**src/rtl/pipe_pkg.sv**
```systemverilog
// pipe_pkg: shared types for the pipeline hazard sequencer
package pipe_pkg;
  typedef enum logic [1:0] {FWD_RF = 2'b00, FWD_WB = 2'b01, FWD_MEM = 2'b10} fwd_sel_t;
  typedef enum logic [1:0] {RUN, MISS, RESUME} hz_state_t;
endpackage

```
**src/rtl/hazard_ctrl_fwd_sel.sv**
```systemverilog
// fwd_sel: E-stage operand forwarding select, M has priority over W, x0 never forwarded
import pipe_pkg::*;
module fwd_sel #(
  parameter int WIDTH = 5
) (
  input  logic [WIDTH-1:0] RsE,
  input  logic [WIDTH-1:0] RdM,
  input  logic [WIDTH-1:0] RdW,
  input  logic             RegWriteM,
  input  logic             RegWriteW,
  output fwd_sel_t         fwd
);
  always_comb
    fwd = (RegWriteM && RdM != '0 && RdM == RsE) ? FWD_MEM :
          (RegWriteW && RdW != '0 && RdW == RsE) ? FWD_WB : FWD_RF;
endmodule

```
**src/rtl/hazard_ctrl.sv**
```systemverilog
// hazard_ctrl: stall/flush sequencing, load-use/branch hazards and data-miss freeze FSM
import pipe_pkg::*;
module hazard_ctrl #(
  parameter int WIDTH        = 5,
  parameter int MISS_TIMEOUT = 64
) (
  input  logic             clk,
  input  logic             rst,
  input  logic [WIDTH-1:0] Rs1D,
  input  logic [WIDTH-1:0] Rs2D,
  input  logic [WIDTH-1:0] Rs1E,
  input  logic [WIDTH-1:0] Rs2E,
  input  logic [WIDTH-1:0] RdE,
  input  logic [WIDTH-1:0] RdM,
  input  logic [WIDTH-1:0] RdW,
  input  logic             MemReadE,
  input  logic             RegWriteM,
  input  logic             RegWriteW,
  input  logic             PCSrcE,
  input  logic             MissM,
  input  logic             RefillDone,
  output logic             StallF,
  output logic             StallD,
  output logic             StallE,
  output logic             StallM,
  output logic             FlushD,
  output logic             FlushE,
  output logic             FlushW,
  output fwd_sel_t         ForwardAE,
  output fwd_sel_t         ForwardBE,
  output logic             MemErr
);
  localparam int CW = $clog2(MISS_TIMEOUT + 1);
  hz_state_t state_q, state_d;
  logic [CW-1:0] cnt_q, cnt_d;
  logic mem_err_q, mem_err_d;
  logic lw_stall;
  fwd_sel_t fwd_a, fwd_b;
  fwd_sel #(.WIDTH(WIDTH)) u_fwd_a (
    .RsE(Rs1E), .RdM(RdM), .RdW(RdW), .RegWriteM(RegWriteM), .RegWriteW(RegWriteW), .fwd(fwd_a)
  );
  fwd_sel #(.WIDTH(WIDTH)) u_fwd_b (
    .RsE(Rs2E), .RdM(RdM), .RdW(RdW), .RegWriteM(RegWriteM), .RegWriteW(RegWriteW), .fwd(fwd_b)
  );
  always_comb lw_stall = MemReadE && RdE != '0 && (RdE == Rs1D || RdE == Rs2D);
  always_comb begin
    state_d   = state_q;
    cnt_d     = cnt_q;
    mem_err_d = mem_err_q;
    StallF    = 1'b0;
    StallD    = 1'b0;
    StallE    = 1'b0;
    StallM    = 1'b0;
    FlushD    = 1'b0;
    FlushE    = 1'b0;
    FlushW    = 1'b0;
    case (state_q)
      RUN:
        if (MissM) begin
          {StallF, StallD, StallE, StallM, FlushW} = '1;
          state_d = MISS;
          cnt_d   = '0;
        end else if (PCSrcE) begin
          {FlushD, FlushE} = '1;
        end else if (lw_stall) begin
          {StallF, StallD, FlushE} = '1;
        end
      MISS: begin
        {StallF, StallD, StallE, StallM, FlushW} = '1;
        if (RefillDone) state_d = RESUME;
        else if (cnt_q == CW'(MISS_TIMEOUT - 1)) mem_err_d = 1'b1;
        else cnt_d = cnt_q + 1'b1;
      end
      RESUME: begin
        {StallF, StallD, StallE, StallM, FlushW} = '1;
        state_d = RUN;
      end
      default: state_d = RUN;
    endcase
    // reset clears the pipe regardless of the state being left
    if (rst) {StallF, StallD, StallE, StallM, FlushD, FlushE, FlushW} = 7'b0000111;
    ForwardAE = rst ? FWD_RF : fwd_a;
    ForwardBE = rst ? FWD_RF : fwd_b;
  end
  always_ff @(posedge clk)
    if (rst) begin
      state_q   <= RUN;
      cnt_q     <= '0;
      mem_err_q <= 1'b0;
    end else begin
      state_q   <= state_d;
      cnt_q     <= cnt_d;
      mem_err_q <= mem_err_d;
    end
  always_comb MemErr = mem_err_q;
endmodule

```
**config.mk**
```make
export PLATFORM = asap7
export DESIGN_NAME = hazard_ctrl
export DESIGN_NICKNAME = d
export VERILOG_FILES = /design/src/rtl/pipe_pkg.sv /design/src/rtl/hazard_ctrl_fwd_sel.sv /design/src/rtl/hazard_ctrl.sv
export SDC_FILE = /design/constraint.sdc
export NUM_CORES = 1
export LEC_CHECK = 0
export BUFFER_PORTS_ARGS = -buffer_cell BUFx2_ASAP7_75t_R
export CORE_MARGIN = 1
export CORE_UTILIZATION = 53
export CORNER = TC
export DETAILED_ROUTE_END_ITERATION = 8
export PLACE_DENSITY_LB_ADDON = 0.25
export SYNTH_ARGS = -nofsm -noshare
export SYNTH_HDL_FRONTEND = slang
export SYNTH_SLANG_ARGS = --single-unit
```
**constraint.sdc**
```tcl
# times in ps, capacitances in fF
create_clock -name clk -period 728 [get_ports clk]
set_input_delay 145.6 -clock clk [delete_from_list [all_inputs] [get_ports clk]]
set_output_delay 145.6 -clock clk [all_outputs]
set_load 2 [all_outputs]
```
==> results of run 1 <==
## cell usage after synthesis (2+ instances only)
cell,count,area [um^2]
XOR2x2,20,3.21
OR3x1,7,0.612
AO21x1,6,0.525
OR5x1,7,0.816
OAI21x1,6,0.700
XNOR2x2,10,1.60
BUFx2,5,0.365
INVx1,13,0.569
NAND2x1,5,0.437
OA211x2,4,0.467
AND2x2,3,0.262
OA21x2,2,0.204
AND4x1,4,0.408
OR4x1,8,0.816
DFFHQNx1,10,2.92
AND3x1,5,0.437
NOR2x1,7,0.612
OR2x2,6,0.525
## metal layers
layer	global-route usage [%]	vias to the layer above	part of all wire, %
M7	0	-	0
M6	0	0	0
M5	3.06	0	7.8
M4	3.56	34	11
M3	16.1	97	48
M2	15.7	701	33
M1	-	578	-
## final cells by class
class / instances / area, um^2 / share of cell area, %
multi-input cells: 106 / 12.6 / 58.5
inverters: 13 / 0.569 / 2.64
well taps: 40 / 1.17 / 5.42
flip-flops and latches: 10 / 2.92 / 13.6
clock buffers: 4 / 0.335 / 1.56
repair buffers: 54 / 3.94 / 18.3
## cells by family after synthesis
logic type / Yosys count / synth area share (%)
compound gates: 20 / 13.8
xor+xnor: 30 / 29.1
buf+inv: 19 / 6.18
flops: 10 / 17.7
simple gates: 56 / 33.3
## critical path: cells and delay by family
kind	cells	cell delay [ps]
AND/OR/NAND/NOR	3	97
buffers and inverters	3	95
## state kept, by name (all words and copies together), names as in the netlist
signal and count:
cnt_q 7, state_q 2, MemErr 1
## final timing paths
| check | from | end | slack (ps) | cells past startpoint |
|---|---|---|---|---|
| setup reg to reg | cnt_q[2]$_SDFFE_PP0P_ | cnt_q[4]$_SDFFE_PP0P_ | 474 | 4 |
| setup / recovery | rst | ForwardAE[0] | 245 | 6 |
| hold / removal | cnt_q[6]$_SDFFE_PP0P_ | cnt_q[6]$_SDFFE_PP0P_ | 55 | 1 |
| hold reg to reg | cnt_q[6]$_SDFFE_PP0P_ | cnt_q[6]$_SDFFE_PP0P_ | 55 | 1 |
## power by group through the flow
stage | clock network [mW] | logic (mW) | registers, mW
after detailed placement | 0 | 0.0213 | 0.0177
final | 0.0128 | 0.0212 | 0.0170
after global routing | 0.0135 | 0.0221 | 0.0170
after CTS | 0.0130 | 0.0213 | 0.0170
after floorplan | 0 | 0.0142 | 0.0176
after global placement | 0 | 0.0210 | 0.0177
==> results.sh, run 1 <==
export IMPL_status="completed"
export IMPL_post_route_util_pct=72.3
export IMPL_cp_max_fo=18
export IMPL_dpl_worst_slack_ps=245
export IMPL_ir_drop_mv=1.08
export IMPL_cts_buffer_depth=2
export IMPL_fin_cells=227
export IMPL_rows=20
export IMPL_dp_cells=223
export IMPL_wl_m2_um=120
export IMPL_gp_congestion=0.490
export IMPL_port_buffers=54
export IMPL_drive_gt1_share_pct=56.1
export IMPL_die_w_um=7.58
export IMPL_layout_setup_ws_ps=245
export IMPL_setup_tns_ps=0
export IMPL_comb_power_share_pct=41.5
export IMPL_postLayoutCellArea_um2=21.5
export IMPL_final_cell_mix="BUFx2 (57), XOR2x2 (20), INVx1 (13), DFFHQNx1 (10), XNOR2x2 (10)"
export IMPL_worstSetupStartpointType="primary input"
export IMPL_cts_setup_buffers=0
export IMPL_cts_tree="built"
export IMPL_antenna_cells=0
export IMPL_cts_sinks=10
export IMPL_grt_start_max_net_pins=19
export IMPL_start_util_pct=55.5
export IMPL_fillers=154
export IMPL_first_iter_violations=40
export IMPL_critPathKind="primary input to output port"
export IMPL_whs_ps=55.2
export IMPL_swShare_pct=29.4
export IMPL_cts_resized=0
export IMPL_syn_area_per_cell_um2=0.122
export IMPL_dieArea_um2=57.5
export IMPL_fin_nets=231
export IMPL_syn_inst=135
export IMPL_route_m3_wl_um=172
export IMPL_route_m4_wl_um=39
export IMPL_finalHoldViolations=0
export IMPL_route_detailed_wl_per_inst_um=1.59
export IMPL_crit_chain="BUFx2 -> INVx1 -> AND3x1 -> AND4x1 -> AND4x1 -> BUFx2"
export IMPL_ys_flop_type="DFFHQNx1"
export IMPL_coreArea_um2=29.7
export IMPL_worst_pin_slew_ps=65.5
export IMPL_grt_usage_pct=7.86
export IMPL_ant_nets=0
export IMPL_period_share_pct=66.4
export IMPL_hold_buffers=0
export IMPL_clock_skew_final_ps=2.85
export IMPL_die_h_um=7.58
export IMPL_grt_pass1_wl_um=596
export IMPL_ys_seq_area_share_pct=17.7
export IMPL_internal_power_uw=36.0
export IMPL_clk_pin_slew_ps=20
export IMPL_hold_class="flop to flop"
export IMPL_yosysUniqueCellTypes=25
export IMPL_rsz0062_at_grt="no"
export IMPL_synth_nets=178
export IMPL_io_pins=55
export IMPL_placed_cell_area_um2=21.2
export IMPL_cap_violations=0
export IMPL_ys_ff_latch=10
export IMPL_final_common_cell="BUFx2"
export IMPL_p_sw_uw=15.0
export IMPL_hpwl_um=313
export IMPL_root_buffer="BUFx2"
export IMPL_synth_async_reset_ratio_pct=0
export IMPL_cpMaxStageDelayCell="BUFx2"
export IMPL_fmax_mhz=2070
export IMPL_dr_pass1_iters=2
export IMPL_final_setup_viol_count=0
export IMPL_gr_total_overflow=0
export IMPL_viasPerCell=6.21
export IMPL_area_delta_synth_final_pct=30.2
export IMPL_slew_violations=0
export IMPL_cts_buffers=3
export IMPL_finalPower_uw=51.1
export IMPL_syn_area_um2=16.5
export IMPL_slowest_delay_ps=38
export IMPL_clk_latency_ps=41
export IMPL_p_seq_share_pct=33.3
export IMPL_via_count=1410
export IMPL_power_density_mw_per_mm2=2380
export IMPL_fin_crit_ps=483
export IMPL_htreeDepth=1
export IMPL_grt_pass1_vias=1475
export IMPL_clkPwrFrac_pct=25.1
export IMPL_cp_arrival_ps=338
export IMPL_worstPathRequired_ps=582
export IMPL_maxSlewHeadroom_pct=79.5
export IMPL_yosysWarningCount=1
export IMPL_route_detailed_drc=0
export IMPL_endpoint_kind="output port"
export IMPL_leakagePower_nw=17.4
export IMPL_routed_wl_um=360
Power figures use the tool's default switching activity.
==> run 2: changes to the inputs <==
--- a/config.mk
+++ b/config.mk
@@ -5,9 +5,10 @@
 export SDC_FILE = /design/constraint.sdc
 export NUM_CORES = 1
 export LEC_CHECK = 0
+export ABC_AREA = 1
 export BUFFER_PORTS_ARGS = -buffer_cell BUFx2_ASAP7_75t_R
 export CORE_MARGIN = 1
-export CORE_UTILIZATION = 53
+export CORE_UTILIZATION = 46
 export CORNER = TC
 export DETAILED_ROUTE_END_ITERATION = 8
 export PLACE_DENSITY_LB_ADDON = 0.25
==> constraint.sdc (replaced) <==
# times in ps, capacitances in fF
create_clock -name clk -period 420 [get_ports clk]
set_input_delay 84 -clock clk [delete_from_list [all_inputs] [get_ports clk]]
set_output_delay 84 -clock clk [all_outputs]
set_load 2 [all_outputs]
==> run 2 against run 1 <==
Compared with the run above: register-to-register slack worse by 300 ps; critical endpoint is now ForwardBE[0]; die area rose by 24%; hold slack better by 5.8 ps; flip-flop and latch count unchanged; non-clock buffer count unchanged; cell count increased by 13%; synthesized area grew 16%; clock-buffer cell count unchanged; global-route usage fell by 0.55 points.
==> results.sh, run 2 <==
export IMPL_dp_cells=253
export IMPL_critPathKind="primary input to output port"
export IMPL_cp_startpoint="rst"
export IMPL_endpoint_kind="output port"
export IMPL_port_buffers=54
export IMPL_route_m4_wl_um=40
export IMPL_yosysUniqueCellTypes=26
export IMPL_ys_ff_latch=10
export IMPL_route_m3_wl_um=179
export IMPL_rsz0062_at_grt="no"
export IMPL_die_h_um=8.45
export IMPL_hold_class="primary input to flop"
export IMPL_hold_buffers=0
export IMPL_fin_cells=257
export IMPL_cts_setup_buffers=0
export IMPL_netlist_area_leader_share_pct=15.2
export IMPL_layout_setup_ws_ps=77.9
export IMPL_cts_buffer_depth=2
export IMPL_fmax_mhz=2920
export IMPL_clk_latency_ps=40
export IMPL_slew_violations=0
export IMPL_multi_input_area_um2=14.8
export IMPL_period_share_pct=81.5
export IMPL_synth_nets=200
export IMPL_synth_largest_area_cell="DFFHQNx1"
export IMPL_grt_start_max_net_pins=13
export IMPL_hold_path_endpoint="state_q[1]$_SDFFE_PP0P_"
export IMPL_route_detailed_drc=0
export IMPL_power_density_mw_per_mm2=3780
export IMPL_htreeDepth=1
export IMPL_fin_nets=255
export IMPL_grt_pass1_wl_um=655
export IMPL_final_common_cell="BUFx2"
export IMPL_yosysWarningCount=1
export IMPL_clk_pin_slew_ps=21
export IMPL_cts_buffers=3
export IMPL_final_cell_mix="BUFx2 (57), INVx1 (19), XOR2x2 (18), NOR2x1 (15), XNOR2x2 (14)"
export IMPL_fin_crit_ps=342
export IMPL_reg2reg_slack_ps=177
export IMPL_grt_pass1_vias=1601
export IMPL_root_buffer="BUFx2"
export IMPL_ys_seq_area_share_pct=15.2
export IMPL_synth_area_leaders="DFFHQNx1 (15%), XOR2x2 (15%), XNOR2x2 (12%), AOI21x1 (7.9%), NOR2x1 (6.9%)"
export IMPL_final_setup_viol_count=0
export IMPL_hpwl_um=360
export IMPL_slowest_delay_ps=40
export IMPL_die_w_um=8.45
export IMPL_drive_gt1_share_pct=51.7
export IMPL_cp_arrival_ps=258
export IMPL_worstPathRequired_ps=336
export IMPL_largest_register_ffs=7
export IMPL_final_seq_area_um2=2.92
export IMPL_worstHoldPathCells=2
export IMPL_dieArea_um2=71.4
export IMPL_cp_top_family="buffers and inverters"
export IMPL_clock_skew_final_ps=2.45
export IMPL_r2r_cells=6
export IMPL_r2r_start="cnt_q[0]$_SDFFE_PP0P_"
export IMPL_via_count=1480
export IMPL_setup_tns_ps=0
export IMPL_io_pins=55
export IMPL_finalHoldViolations=0
export IMPL_cap_violations=0
export IMPL_route_detailed_wl_per_inst_um=1.52
export IMPL_start_util_pct=48.3
export IMPL_cts_sinks=10
export IMPL_leakagePower_nw=19.2
export IMPL_ys_flop_type="DFFHQNx1"
export IMPL_maxSlewHeadroom_pct=78.8
export IMPL_area_delta_synth_final_pct=27.6
export IMPL_syn_area_um2=19.1
export IMPL_antenna_cells=0
export IMPL_syn_inst=157
export IMPL_worst_pin_slew_ps=67.8
export IMPL_routed_wl_um=390
export IMPL_wl_m2_um=132
export IMPL_hold_start="RefillDone"
export IMPL_dr_pass1_iters=2
export IMPL_cpMaxStageDelayCell="INVx1"
export IMPL_cp_max_fo=12
export IMPL_path_buf_inv=3
export IMPL_syn_area_per_cell_um2=0.122
export IMPL_status="completed"
export IMPL_viasPerCell=5.76
export IMPL_top_register="cnt_q"
export IMPL_first_iter_violations=30
export IMPL_coreArea_um2=39.6
export IMPL_synth_async_reset_ratio_pct=0
export IMPL_gp_congestion=0.527
export IMPL_ant_nets=0
export IMPL_ys_top_cells_by_count="INVx1 (19), XOR2x2 (18), NOR2x1 (15)"
export IMPL_r2r_end="cnt_q[1]$_SDFFE_PP0P_"
export IMPL_synth_most_common_cell="INVx1"
export IMPL_fillers=213
export IMPL_gr_total_overflow=0
export IMPL_crit_chain="BUFx2 -> INVx1 -> AND2x2 -> AND4x1 -> AND2x2 -> BUFx2"
export IMPL_dpl_worst_slack_ps=77.6
export IMPL_worstSetupStartpointType="primary input"
export IMPL_rows=23
export IMPL_ir_drop_mv=1.19
export IMPL_grt_usage_pct=7.32
export IMPL_cts_tree="built"
export IMPL_cts_resized=0
==> run 2: cell count changes in the layout (fill, tap and decap cells not counted), moves of 6 or more <==
cell and delta:
OR5x1 -6, NAND2x1 +7, NOR2x1 +8, AOI21x1 +13, INVx1 +6, OR2x2 -6
==> run 2: cell type report <==
type	instances	share of cell area [%]
Timing Repair Buffer	54	16.1
Tap cell	46	5.50
Sequential cell	10	11.9
Clock buffer	4	1.37
Inverter	23	4.60
Multi-Input combinational cell	120	60.5
==> run 2: logic make-up (layout without fill, tap and decap cells) <==
logic type,count (synthesis),count (layout),synth area share [%]
AOI/OAI and AO/OA,30,30,17.5
xor gates and xnor gates,32,32,26.8
and+or+nand+nor,58,58,32.9
buffers and inverters,27,81,7.62
DFF,10,10,15.2
==> run 2: worst max-delay path by stage <==
stage,to,slack (ps),cells after the start
global route,ForwardBE[0],72,6
global placement,ForwardBE[0],82,6
finish,ForwardBE[0],78,6
detailed placement,ForwardBE[0],78,6
CTS,ForwardBE[0],78,6
floorplan,StallF,109,7
==> run 2: metal layers <==
layer	part of all wire (%)	track usage, %	vias up
M7	0	0	-
M6	0	0	0
M5	9.7	3.84	0
M4	10	2.82	36
M3	46	15.0	100
M2	34	14.2	734
M1	-	-	610
==> run 2: power by group <==
group	switching [mW]	total [mW]	internal [mW]
logic	0.0190	0.0407	0.0217
clock network	0.0105	0.0221	0.0116
registers	0.000723	0.0294	0.0287
total	0.0302	0.0922	0.0620
==> run 2: metrics by stage <==
step	utilization [%]	power (mW)	cell area (um^2)	hold WS, ps
6_report	61.7	0.0922	24.4	61.0
5_1_grt	61.7	0.0950	24.4	59.0
4_1_cts	61.7	0.0925	24.4	60.0
3_5_place_dp	60.8	0.0713	24.1	80.6
3_3_place_gp	60.8	0.0707	24.1	80.8
2_1_floorplan	-	0.0580	19.1	81.2
==> run 2: worst reg2reg max path, stage delays in order (launching register included) <==
cell	delay (ps)
DFFHQNx1	73
NOR3x1	38
NAND3x2	30
NOR2x1	18
AOI21x1	38
OAI21x1	20
AOI21x1	14
==> run 3: changes to the inputs <==
==> constraint.sdc (replaced) <==
# times in ps, capacitances in fF
create_clock -name clk -period 310 [get_ports clk]
set_input_delay 62 -clock clk [delete_from_list [all_inputs] [get_ports clk]]
set_output_delay 62 -clock clk [all_outputs]
set_load 2 [all_outputs]
==> run 3 against run 2 <==
Compared with the run above: critical path depth unchanged; critical path type is now flop to output port; largest cell class unchanged; sequential share of layout area decreased by 0.17 points; clock skew decreased by 0.12 ps.
==> results.sh, run 3 (synthesized netlist as in run 2, its figures left out) <==
export IMPL_first_iter_violations=10
export IMPL_worst_pin_slew_ps=70.6
export IMPL_leakagePower_nw=19.8
export IMPL_clk_latency_ps=40
export IMPL_largest_register_ffs=7
export IMPL_area_delta_synth_final_pct=29.4
export IMPL_viasPerCell=5.65
export IMPL_start_util_pct=48.3
export IMPL_reg2reg_slack_ps=65
export IMPL_fin_crit_ps=298
export IMPL_swShare_pct=32.6
export IMPL_die_w_um=8.45
export IMPL_worstPathRequired_ps=248
export IMPL_routed_wl_um=386
export IMPL_grt_start_max_net_pins=12
export IMPL_fin_nets=259
export IMPL_ir_drop_mv=1.56
export IMPL_rsz0062_at_grt="no"
export IMPL_r2r_end="cnt_q[4]$_SDFFE_PP0P_"
export IMPL_final_setup_viol_count=0
export IMPL_final_cell_mix="BUFx2 (57), INVx1 (19), XOR2x2 (18), NOR2x1 (15), XNOR2x2 (14)"
export IMPL_port_buffers=54
export IMPL_grtUsagem3_pct=14.2
export IMPL_htreeDepth=1
export IMPL_use_m4_pct=3.18
export IMPL_root_buffer="BUFx2"
export IMPL_route_detailed_drc=0
export IMPL_clk_pin_slew_ps=21
export IMPL_cts_resized=0
export IMPL_top_register="cnt_q"
export IMPL_internal_power_uw=84.9
export IMPL_slew_violations=0
export IMPL_dieArea_um2=71.4
export IMPL_clkPwrFrac_pct=23.9
export IMPL_cts_buffer_depth=2
export IMPL_m2_usage_pct=14.4
export IMPL_antenna_cells=0
export IMPL_cts_tree="built"
export IMPL_grt_pass1_wl_um=653
export IMPL_p_sw_uw=41.1
export IMPL_setup_tns_ps=0
export IMPL_grt_usage_pct=7.25
export IMPL_clock_skew_final_ps=2.33
export IMPL_r2r_cells=7
export IMPL_hpwl_um=347
export IMPL_gr_total_overflow=0
export IMPL_io_pins=55
export IMPL_die_h_um=8.45
export IMPL_cts_buffers=3
export IMPL_finalHoldViolations=0
export IMPL_cts_sinks=10
export IMPL_comb_power_share_pct=44.6
export IMPL_endpoint_kind="output port"
export IMPL_fillers=224
export IMPL_period_share_pct=96.3
export IMPL_cp_max_fo=3
export IMPL_maxSlewHeadroom_pct=77.9
export IMPL_cts_setup_buffers=0
export IMPL_coreArea_um2=39.6
export IMPL_hold_start="RefillDone"
export IMPL_multi_input_area_um2=14.8
export IMPL_grt_busiest_layer="M2"
export IMPL_critPathKind="flop to output port"
export IMPL_route_m4_wl_um=34
export IMPL_cap_violations=0
export IMPL_gp_congestion=0.525
export IMPL_route_detailed_wl_per_inst_um=1.48
export IMPL_cp_endpoint="StallF"
export IMPL_grt_pass1_vias=1586
export IMPL_route_m3_wl_um=174
export IMPL_r2r_start="state_q[0]$_SDFFE_PP0P_"
export IMPL_drive_gt1_share_pct=52.6
export IMPL_worstSetupStartpointType="flop"
export IMPL_cp_startpoint="state_q[0]$_SDFFE_PP0P_"
export IMPL_via_count=1475
export IMPL_final_common_cell="BUFx2"
export IMPL_whs_ps=38.3
export IMPL_power_density_mw_per_mm2=5090
export IMPL_cp_arrival_ps=236
export IMPL_p_seq_share_pct=31.5
export IMPL_status="completed"
export IMPL_ant_nets=0
export IMPL_rows=23
export IMPL_final_seq_area_um2=2.92
export IMPL_wl_m2_um=139
export IMPL_hold_class="primary input to flop"
export IMPL_dr_pass1_iters=2
export IMPL_fmax_mhz=3350
export IMPL_hold_buffers=0
## run 3: cell count changes in the layout (fill, tap and decap cells not counted), sizes merged
cell,change
BUF,+4
## run 3: worst max-delay path, cell delays in order (launching register included)
cell and delay, ps:
DFFHQNx1 64, AND3x1 38, AO21x1 25, INVx1 15, NAND2x1 16, AOI21x1 13
BUFx2 25
## run 3: layout make-up
| cell class | instances | area share (%) |
|---|---|---|
| multi-input cells | 120 | 59.6 |
| repair buffers | 58 | 17.3 |
| flip-flops and latches | 10 | 11.8 |
| well taps | 46 | 5.42 |
| inverters | 23 | 4.53 |
| clock buffers | 4 | 1.35 |
## run 3: worst min-delay path by stage
| stage | slack, ps | cells past startpoint | to |
|---|---|---|---|
| finish | 38 | 2 | state_q[1]$_SDFFE_PP0P_ |
| CTS | 38 | 2 | state_q[1]$_SDFFE_PP0P_ |
| floorplan | 65 | 1 | state_q[1]$_SDFFE_PP0P_ |
| detailed placement | 81 | 3 | MemErr$_SDFFE_PP0P_ |
| global route | 36 | 2 | state_q[1]$_SDFFE_PP0P_ |
| global placement | 80 | 3 | MemErr$_SDFFE_PP0P_ |
## run 3: metal layers
layer / share of wire, % / vias up
M1: - / 617
M2: 36 / 738
M3: 45 / 83
M4: 8.8 / 37
M5: 9.6 / 0
M6: 0 / 0
M7: 0 / -
## run 3: stage by stage
step	power, mW	cell area (um^2)	cells	setup WS (ps)	util, %
2_1_floorplan	0.0786	19.1	157	42.7	-
3_3_place_gp	0.0962	24.2	254	28.2	61.1
3_5_place_dp	0.0967	24.2	254	25.3	61.1
4_1_cts	0.126	24.5	258	4.43	61.9
5_1_grt	0.130	24.8	261	4.67	62.6
6_report	0.126	24.8	261	11.6	62.6
## run 3: power by group through the flow
stage	Clock [mW]	Sequential (mW)	Combinational, mW
floorplan	0	0.0413	0.0373
global placement	0	0.0414	0.0548
detailed placement	0	0.0414	0.0553
CTS	0.0303	0.0399	0.0555
global route	0.0317	0.0397	0.0586
finish	0.0301	0.0397	0.0562
